<file path="src/rtl/control_unit.sv">
// Multi-cycle CPU control unit: Moore FSM sequencing fetch, decode, ALU, memory and branch steps.
// Build option CU_TRAP_EN: opcodes 0xB-0xE enter a sticky TRAP state instead of acting as NOP.
module control_unit #(
    parameter int MEM_LAT = 1
) (
    input  logic       clk,
    input  logic       rst,
    input  logic [7:0] instr,
    input  logic       zero_flag,
    input  logic       run,
    output logic       ram_rd_en,
    output logic       ram_write_en,
    output logic       addr_sel,
    output logic       pc_inc,
    output logic       pc_load,
    output logic       ir_load,
    output logic       opr_load,
    output logic       reg_write_en,
    output logic       wb_sel,
    output logic       flags_load,
    output logic       halted,
    output logic [1:0] A1,
    output logic [1:0] A2,
    output logic [1:0] A3,
    output logic [2:0] alu_sel
);

    typedef enum logic [3:0] {
        S_FETCH, S_IR_LD, S_DECODE, S_EXEC, S_OP_FETCH, S_OP_LD,
        S_BRANCH, S_MEM_RD, S_MEM_WB, S_MEM_WR, S_HALT
`ifdef CU_TRAP_EN
        , S_TRAP
`endif
    } state_t;

    localparam logic [1:0] LAST = 2'(MEM_LAT - 1);

    state_t     state_q, state_d;
    logic [1:0] cnt_q, cnt_d;
    logic       wait_done;
    logic [3:0] op;
    logic [1:0] rd, rs;

    assign op        = instr[7:4];
    assign rd        = instr[3:2];
    assign rs        = instr[1:0];
    assign wait_done = (cnt_q == LAST);

    always_ff @(posedge clk or negedge rst) begin
        if (!rst) begin
            state_q <= S_FETCH;
            cnt_q   <= 2'd0;
        end else begin
            state_q <= state_d;
            cnt_q   <= cnt_d;
        end
    end

    // Counter only advances while a memory wait is still pending, so any state change clears it.
    always_comb begin
        state_d = state_q;
        cnt_d   = 2'd0;
        case (state_q)
            S_FETCH:    if (wait_done) state_d = S_IR_LD;  else cnt_d = cnt_q + 2'd1;
            S_IR_LD:    state_d = S_DECODE;
            S_DECODE: begin
                case (op)
                    4'h1, 4'h2, 4'h3, 4'h4, 4'h5, 4'h6: state_d = S_EXEC;
                    4'h7, 4'h8, 4'h9, 4'hA:             state_d = S_OP_FETCH;
                    4'hF:                               state_d = S_HALT;
`ifdef CU_TRAP_EN
                    4'hB, 4'hC, 4'hD, 4'hE:             state_d = S_TRAP;
`endif
                    default:                            state_d = S_FETCH;
                endcase
            end
            S_EXEC:     state_d = S_FETCH;
            S_OP_FETCH: if (wait_done) state_d = S_OP_LD;  else cnt_d = cnt_q + 2'd1;
            S_OP_LD: begin
                case (op)
                    4'h7:    state_d = S_MEM_RD;
                    4'h8:    state_d = S_MEM_WR;
                    default: state_d = S_BRANCH;
                endcase
            end
            S_BRANCH:   state_d = S_FETCH;
            S_MEM_RD:   if (wait_done) state_d = S_MEM_WB; else cnt_d = cnt_q + 2'd1;
            S_MEM_WB:   state_d = S_FETCH;
            S_MEM_WR:   state_d = S_FETCH;
            S_HALT:     if (run) state_d = S_FETCH;
`ifdef CU_TRAP_EN
            S_TRAP:     state_d = S_TRAP;
`endif
            default:    state_d = S_FETCH;
        endcase
    end

    // Outputs are gated by reset so nothing is driven while rst is held low.
    always_comb begin
        ram_rd_en    = 1'b0;
        ram_write_en = 1'b0;
        addr_sel     = 1'b0;
        pc_inc       = 1'b0;
        pc_load      = 1'b0;
        ir_load      = 1'b0;
        opr_load     = 1'b0;
        reg_write_en = 1'b0;
        wb_sel       = 1'b0;
        flags_load   = 1'b0;
        halted       = 1'b0;
        A1           = 2'd0;
        A2           = 2'd0;
        A3           = 2'd0;
        alu_sel      = 3'd0;
        if (rst) begin
            case (state_q)
                S_FETCH, S_OP_FETCH: ram_rd_en = 1'b1;
                S_IR_LD: begin
                    ir_load = 1'b1;
                    pc_inc  = 1'b1;
                end
                S_EXEC: begin
                    A1           = rd;
                    A2           = rs;
                    A3           = rd;
                    reg_write_en = 1'b1;
                    flags_load   = 1'b1;
                    alu_sel      = op[2:0] - 3'd1;
                end
                S_OP_LD: begin
                    opr_load = 1'b1;
                    pc_inc   = 1'b1;
                end
                S_BRANCH: pc_load = (op == 4'h9) ? 1'b1 : zero_flag;
                S_MEM_RD: begin
                    ram_rd_en = 1'b1;
                    addr_sel  = 1'b1;
                end
                S_MEM_WB: begin
                    reg_write_en = 1'b1;
                    wb_sel       = 1'b1;
                    A3           = rd;
                end
                S_MEM_WR: begin
                    ram_write_en = 1'b1;
                    addr_sel     = 1'b1;
                    A1           = rd;
                end
                S_HALT: halted = 1'b1;
`ifdef CU_TRAP_EN
                S_TRAP: halted = 1'b1;
`endif
                default: ;
            endcase
        end
    end

endmodule
</file>
<file path="config.mk">
export PLATFORM = asap7
export DESIGN_NAME = control_unit
export DESIGN_NICKNAME = d
export VERILOG_FILES = /design/src/rtl/control_unit.sv
export SDC_FILE = /design/constraint.sdc
export NUM_CORES = 1
export LEC_CHECK = 0
export BUFFER_PORTS_ARGS = -buffer_cell BUFx4_ASAP7_75t_R
export CORE_MARGIN = 1
export CORE_UTILIZATION = 40
export CORNER = BC
export CTS_BUF_LIST = BUFx4_ASAP7_75t_R BUFx8_ASAP7_75t_R BUFx16f_ASAP7_75t_R
export DETAILED_ROUTE_END_ITERATION = 7
export PLACE_DENSITY = 0.8
export SLEW_MARGIN = 40
export SYNTH_ARGS = -nofsm -noshare
export SYNTH_HDL_FRONTEND = slang
export SYNTH_SLANG_ARGS = --single-unit
export TNS_END_PERCENT = 30
</file>
<file path="constraint.sdc">
# times in ps, capacitances in fF
create_clock -name clk -period 159 [get_ports clk]
set_input_delay 23.85 -clock clk [delete_from_list [all_inputs] [get_ports clk]]
set_output_delay 23.85 -clock clk [all_outputs]
set_load 0.5 [all_outputs]
</file>
==> summary.md, run 1 <==
| Metric | Value |
|---|---|
| Number of input and output port buffers inserted | 31 |
| Flip-flop and latch count after synthesis | 6 |
| Worst clock skew | 0.640 ps |
| Violated checks | negative setup slack |
| Share of cells above drive strength 1 | 70.0% |
| Max stage delay on crit path | 45 ps |
| Die extent in y | 7.17 um |
| Total number of vias | 1138 |
| Total wire length after detailed routing | 330 um |
| Detail Route Antenna Nets | 0 |
| Area share of the leading cell type in the synthesized netlist | 21.3% |
| Proportion of synthesized chip area in sequential cells | 21.3% |
| Async set-reset flop share out of synthesis | 100% |
| Crit path buf inv count | 3 |
| Max transition margin | 85.1% |
| Top-level port count | 32 |
| Clk Tree Root Cell | BUFx4_ASAP7_75t_R |
| Peak VDD IR | 15000 uV |
| Top FF cell, synth | DFFASRHQNx1_ASAP7_75t_R |
| Internal cell power | 432 uW |
| Total power divided by cell area | 36100 mW/mm^2 |
| Effective utilization at floorplan | 42.8% |
| Final min period | 200 ps |
| Number of sinks handled by clock tree synthesis | 6 |
| Detailed-routing iteration count for the pre-antenna-repair pass | 4 |
| Total Die Area | 51.3 um^2 |
| Sw frac | 36.7% |
| Number of max-slew violations in the final report | 0 |
| Part of the cycle the worst path needs | 126% |
| Most frequent cell on the critical path | BUFx6f_ASAP7_75t_R |
| Growth of design area from synthesis to finish | 76.9% |
| Unrepaired setup endpoints after global routing | yes |
| Share of synthesized cell area in full adder, half adder and majority cells | 0% |
| Final cell count without fillers | 186 |
| Worst path top cell family by delay | buffers and inverters |
| Capturing element type of the critical path | output port |
| Setup slack after layout | -40.9 ps |
| Number of vias per cell after detailed routing | 6.12 |
| Min-Delay Path Class | in -> async |
| Placeable core region | 24.9 um^2 |
| Register Area | 2.27 um^2 |
| Post-CTS Hold Fix Bufs | 0 |
| Required time at the worst-slack endpoint | 135 ps |
| Type of origin of the critical path | register |
| Area share of xor/xnor cells in the synthesized design | 1.50% |
| Main combinational cell family by area after synthesis | simple AND/OR/NAND/NOR gates |
| Area occupied by multi-input gates | 8.02 um^2 |
| Fill cell count | 106 |
| Portion of total power attributed to the clock network | 9.8% |
| Final Hold Fails | 0 |
| Largest fanout of any net on the critical path | 3 |
| Number of DRC markers in iteration 0 | 20 |
| Std-Cell Rows | 18 |
| Detail-routed net length per standard cell | 1.77 um |
| Largest area contributor in the netlist | DFFASRHQNx1_ASAP7_75t_R |
| Worst-margin pin slew | 47.6 ps |
| Top post-synthesis cells by area | DFFASRHQNx1_ASAP7_75t_R (21%), AND2x2_ASAP7_75t_R (14%), AND3x1_ASAP7_75t_R (8.2%) |
| Wire length of the first global-routing pass | 535 um |
| Synth Area per Inst | 0.123 um^2 |
| Maximum count of clock buffers along a single path | 2 |
| Ant diodes | 0 |
| Largest net degree at the start of global routing | 10 |
| Fraction of power consumed by combinational cells | 77.7% |
| Routability Congestion | 0.512 |
| Skew-Pair Late Insertion Delay | 34 ps |
| Run status | complete, but fails checks |
| Fraction of the mapped netlist area in compound gates | 30.5% |
| P_sw | 250 uW |
| Part of the power in registers | 12.6% |
| CTS tree | done |
| Crit-path slowest cell | DFFASRHQNx1_ASAP7_75t_R |
| Post-detailed-route DRC marker count | 0 |
| Basic-gate share of the synthesized area counting and, or, nand and nor cells | 37.0% |
| Max Freq | 5.00 GHz |
| Cell chain of the critical path | BUFx3 > BUFx6f > AND2x4 > AO21x2 > AND2x2 > BUFx6f |
| Count of yosys warnings during synthesis | 1 |
| Leakage Power | 0.0140 uW |
| Final setup violation count | 25 |
| Classification of the worst setup path | reg -> out |
| H-Tree Level Count | 1 |
| Chip width | 7.17 um |
| Clock-pin slew of the registers on the worst-case setup and hold paths | 9 ps |
| Number of global-route vias before repair | 1137 |
| Number of clock buffers inserted by TritonCTS | 3 |
| Total routing usage reported by global routing | 8.31% |
| Cell types with the highest counts after synthesis | AND2x2_ASAP7_75t_R (17), AND3x1_ASAP7_75t_R (10), INVx1_ASAP7_75t_R (8) |
| Power, Total | 682 uW |
| Top-count cell post-synth | AND2x2_ASAP7_75t_R |
| Combined area of all synthesized cells | 10.7 um^2 |
| Max-cap violations | 0 |
| Post-detailed-placement half-perimeter wirelength | 228 um |
| Number of library cell types mapped by synthesis | 27 |
| CP arrival | 176 ps |
| Final hold slack | 5.61 ps |
| Cells after DPL | 172 |
| Layout net count | 164 |
| Remaining global-route overflow | 0 |
| Post-Syn Instances | 87 |
worst register-to-register path: cells and delay by family (launching register included):
family | cells | stage delay [ps]
AOI/OAI and AO/OA | 2 | 52
and+or+nand+nor | 2 | 36
DFF | 1 | 45
buffers and inverters | 2 | 36
metrics by stage:
step	instance area (um^2)	utilization (%)	worst slack [ps]	TNS, ps
4_1_cts	18.9	75.6	-38.3	-731
2_1_floorplan	10.9	-	-4.67	-16.5
6_report	18.9	75.7	-40.9	-798
3_3_place_gp	16.2	65.1	-10.7	-133
3_5_place_dp	16.2	65.1	-12.6	-152
5_1_grt	18.9	75.7	-43.9	-865
state kept, by name, summed over array words and instances, names as in the netlist:
name,cells
cnt_q,2
state_q,4
cell type report:
cell class / count / area share, %
Multi-Input combinational cell: 66 / 42.5
Tie cell: 6 / 1.39
Clock buffer: 3 / 1.62
Timing Repair Buffer: 59 / 34.2
Inverter: 10 / 2.70
Sequential cell: 6 / 12.0
Tap cell: 36 / 5.56
cells in the final DEF, fill, tap and decap left out, drive strengths merged:
master / synthesis / routed
TIEHI: 1 / 6
AND2: 17 / 17
AND4: 2 / 2
AOI21: 2 / 2
OR5: 1 / 1
OA21: 3 / 3
NOR2: 1 / 1
OA31: 4 / 4
NAND2: 3 / 3
OA211: 6 / 6
AO221: 1 / 1
XNOR2: 1 / 1
AO21: 6 / 6
INV: 10 / 10
AND5: 4 / 4
AND3: 10 / 10
BUF: 4 / 62
DFFASRHQN: 6 / 6
OR4: 1 / 1
OR3: 1 / 1
AOI221: 1 / 1
OR2: 1 / 1
AO211: 1 / 1
final timing paths:
path | cells past startpoint | endpoint | start | slack, ps
setup / recovery | 6 | A3[0] | state_q[0] | -41
hold / removal | 2 | cnt_q[1] | rst | 6
setup reg to reg | 6 | state_q[2] | state_q[0] | -25
hold reg to reg | 1 | cnt_q[0] | cnt_q[0] | 52
max in group asynchronous | 2 | state_q[2] | rst | 141
min in group clk | 3 | state_q[3] | instr[7] | 28
kinds of logic (layout without fill, tap and decap cells):
| group | after synthesis | after routing |
|---|---|---|
| AO/OA/AOI/OAI | 24 | 24 |
| other | 1 | 6 |
| flip-flops | 6 | 6 |
| buffers and inverters | 14 | 72 |
| XOR/XNOR | 1 | 1 |
| AND/OR/NAND/NOR | 41 | 41 |
power by group through the flow:
stage	clock (uW)	combinational, uW	sequential [uW]
CTS	65.6	517	84.7
detailed placement	0	387	87.7
finish	66.6	530	85.7
global route	68.7	543	86.3
global placement	0	382	87.5
floorplan	0	258	75.3
per-layer routing:
metal | GRT usage, % | wire (um)
M5 | 2.70 | 15
M4 | 2.40 | 31
M7 | 0 | 0
M3 | 18.9 | 177
M2 | 16.0 | 106
M6 | 0 | 0
timing repair:
| item | 4_1_cts | 5_1_grt |
|---|---|---|
| pin swaps | 18 | 2 |
| setup buffers | 11 | 0 |
| gates resized for setup | 39 | 1 |
| setup endpoints to repair | 24 | 25 |
Power figures use the tool's default switching activity.
==> run 2: changes to the inputs <==
--- a/config.mk
+++ b/config.mk
@@ -6,13 +6,15 @@
 export NUM_CORES = 1
 export LEC_CHECK = 0
 export BUFFER_PORTS_ARGS = -buffer_cell BUFx4_ASAP7_75t_R
+export CELL_PAD_IN_SITES_DETAIL_PLACEMENT = 0
+export CELL_PAD_IN_SITES_GLOBAL_PLACEMENT = 1
 export CORE_MARGIN = 1
-export CORE_UTILIZATION = 40
+export CORE_UTILIZATION = 33
 export CORNER = BC
 export CTS_BUF_LIST = BUFx4_ASAP7_75t_R BUFx8_ASAP7_75t_R BUFx16f_ASAP7_75t_R
 export DETAILED_ROUTE_END_ITERATION = 7
-export PLACE_DENSITY = 0.8
-export SLEW_MARGIN = 40
+export PLACE_DENSITY = 0.86
+export SLEW_MARGIN = 20
 export SYNTH_ARGS = -nofsm -noshare
 export SYNTH_HDL_FRONTEND = slang
 export SYNTH_SLANG_ARGS = --single-unit
==> run 2 against run 1 <==
Effect of this change:
- the run still ends with negative setup slack unresolved
- highest routed layer unchanged
- routed wire length is 9.4% lower
- die area up 15%
- cell area up 1.9%
- critical endpoint is now alu_sel[1]
- cell count up 4.3%
- flip-flop and latch count is the same
- largest power group unchanged
- sequential power decreased by 9.0%
==> summary.md, run 2 (synthesis gave the netlist of run 1 again) <==
| Metric | Value |
|---|---|
| Total wire length after detailed routing | 299 um |
| Unrepaired setup endpoints after global routing | yes |
| Post-detailed-placement half-perimeter wirelength | 234 um |
| Final setup violation count | 25 |
| Post-CTS Hold Fix Bufs | 0 |
| Top-level port count | 32 |
| Final Hold Fails | 0 |
| Min-Delay Path Class | in -> async |
| Growth of design area from synthesis to finish | 80.2% |
| Detail-routed net length per standard cell | 1.54 um |
| Portion of total power attributed to the clock network | 9.7% |
| Total Die Area | 59.1 um^2 |
| Die extent in y | 7.69 um |
| H-Tree Level Count | 1 |
| Number of input and output port buffers inserted | 31 |
| Wl on M2 | 105 um |
| Max transition margin | 87.7% |
| Number of max-slew violations in the final report | 0 |
| Power, Total | 681 uW |
| Chip width | 7.69 um |
| Type of origin of the critical path | register |
| Largest net degree at the start of global routing | 10 |
| Minimum setup slack after placement | -14.5 ps |
| Required time at the worst-slack endpoint | 135 ps |
| Share of cells above drive strength 1 | 69.5% |
| Classification of the worst setup path | reg -> out |
| Peak VDD IR | 18000 uV |
| P_sw | 240 uW |
| Total power divided by cell area | 35400 mW/mm^2 |
| Commonest cells after routing, fill and taps aside | BUFx3_ASAP7_75t_R (26), BUFx4_ASAP7_75t_R (23), BUFx6f_ASAP7_75t_R (16) |
| Sum of negative setup slack | -804 ps |
| Cells after DPL | 182 |
| Post-detailed-route DRC marker count | 0 |
| Routability Congestion | 0.512 |
| Worst-margin pin slew | 39.3 ps |
| Final cell count without fillers | 194 |
| Number of clock buffers inserted by TritonCTS | 3 |
| Detail Route Antenna Nets | 0 |
| Leakage Power | 0.0145 uW |
| Clk Tree Root Cell | BUFx4_ASAP7_75t_R |
| Maximum count of clock buffers along a single path | 2 |
| Detailed-routing iteration count for the pre-antenna-repair pass | 2 |
| Fraction of power consumed by combinational cells | 78.9% |
| Leading registers by flop count | state_q: 4 flops, cnt_q: 2 flops |
| Max-cap violations | 0 |
| Most flop-heavy register | state_q |
| Highest metal layer used by the detailed router | M5 |
| Leading cell type in the layout, fill and taps excluded | BUFx3_ASAP7_75t_R |
| CP arrival | 175 ps |
| Part of the cycle the worst path needs | 125% |
| Number of global-route vias before repair | 1099 |
| Total routing usage reported by global routing | 6.25% |
| Max Freq | 5.03 GHz |
| Internal cell power | 441 uW |
| M4 layer wire length in the routed design | 28 um |
| Number of vias per cell after detailed routing | 5.75 |
| Fill cell count | 172 |
| Final min period | 199 ps |
| Detail Route M3 WL | 144 um |
| Number of flip-flops under the largest register name | 4 |
| Layout net count | 168 |
| Run status | complete, but fails checks |
| Violated checks | negative setup slack |
| Sw frac | 35.3% |
| Part of the power in registers | 11.4% |
| Worst clock skew | 0.640 ps |
| CTS tree | done |
| Largest fanout of any net on the critical path | 6 |
| Capturing element type of the critical path | output port |
| Number of DRC markers in iteration 0 | 37 |
| Placeable core region | 30.3 um^2 |
| Skew-Pair Late Insertion Delay | 34 ps |
| Clock-pin slew of the registers on the worst-case setup and hold paths | 9 ps |
| Total number of vias | 1115 |
| Number of sinks handled by clock tree synthesis | 6 |
| Wire length of the first global-routing pass | 477 um |
| Effective utilization at floorplan | 35.2% |
| Ant diodes | 0 |
| Setup slack after layout | -39.8 ps |
| Std-Cell Rows | 20 |
| Remaining global-route overflow | 0 |
-- run 2: timing repair --
action                     4_1_cts  5_1_grt
pin swaps                       13        4
setup buffers                    7        2
setup endpoints to repair       25       25
gates resized for setup         29        7
cloned                           0        0
-- run 2: per-stage QoR --
stage	hold WS [ps]	area [um^2]	utilization, %
3_3_place_gp	45.6	16.9	55.7
3_5_place_dp	46.1	16.9	55.7
4_1_cts	6.48	18.8	62.0
5_1_grt	6.37	19.2	63.4
6_report	6.39	19.2	63.4
2_1_floorplan	6.95	10.9	-
-- run 2: power by group through the flow --
stage               registers [uW]  logic, uW  clock network (uW)
floorplan                     75.3        258                   0
global placement              86.7        413                   0
detailed placement            87.4        414                   0
CTS                           78.2        513                65.1
global route                  78.9        555                67.9
finish                        78.0        538                65.8
-- run 2: layout make-up --
type / count / area (um^2) / area share (%)
timing repair buffer: 63 / 6.77 / 35.2
clock buffer: 3 / 0.306 / 1.59
multi-input combinational: 66 / 7.95 / 41.3
tap: 40 / 1.17 / 6.07
tie: 6 / 0.262 / 1.36
inverter: 10 / 0.510 / 2.65
sequential: 6 / 2.27 / 11.8
-- run 2: routing by layer --
layer | vias to the layer above | track usage, %
M7 | - | 0
M6 | 0 | 0
M5 | 0 | 2.67
M4 | 23 | 1.77
M3 | 68 | 13.5
M2 | 579 | 12.3
M1 | 445 | -
-- run 2: worst paths after layout --
check,from,to,slack (ps),depth (start not counted)
max,state_q[0],alu_sel[1],-40,5
min,rst,state_q[1],6,2
max reg2reg,state_q[1],state_q[3],-33,7
min reg2reg,cnt_q[0],cnt_q[0],52,1
max in group asynchronous,rst,state_q[3],142,2
min in group clk,instr[7],state_q[3],29,3
-- run 2: worst max-delay path, cell delays in order, from the launching register on --
cell and delay, ps:
DFFASRHQNx1_ASAP7_75t_R 48, INVx2_ASAP7_75t_R 14, AND5x2_ASAP7_75t_R 33, BUFx6f_ASAP7_75t_R 16
OA21x2_ASAP7_75t_R 17, BUFx6f_ASAP7_75t_R 11
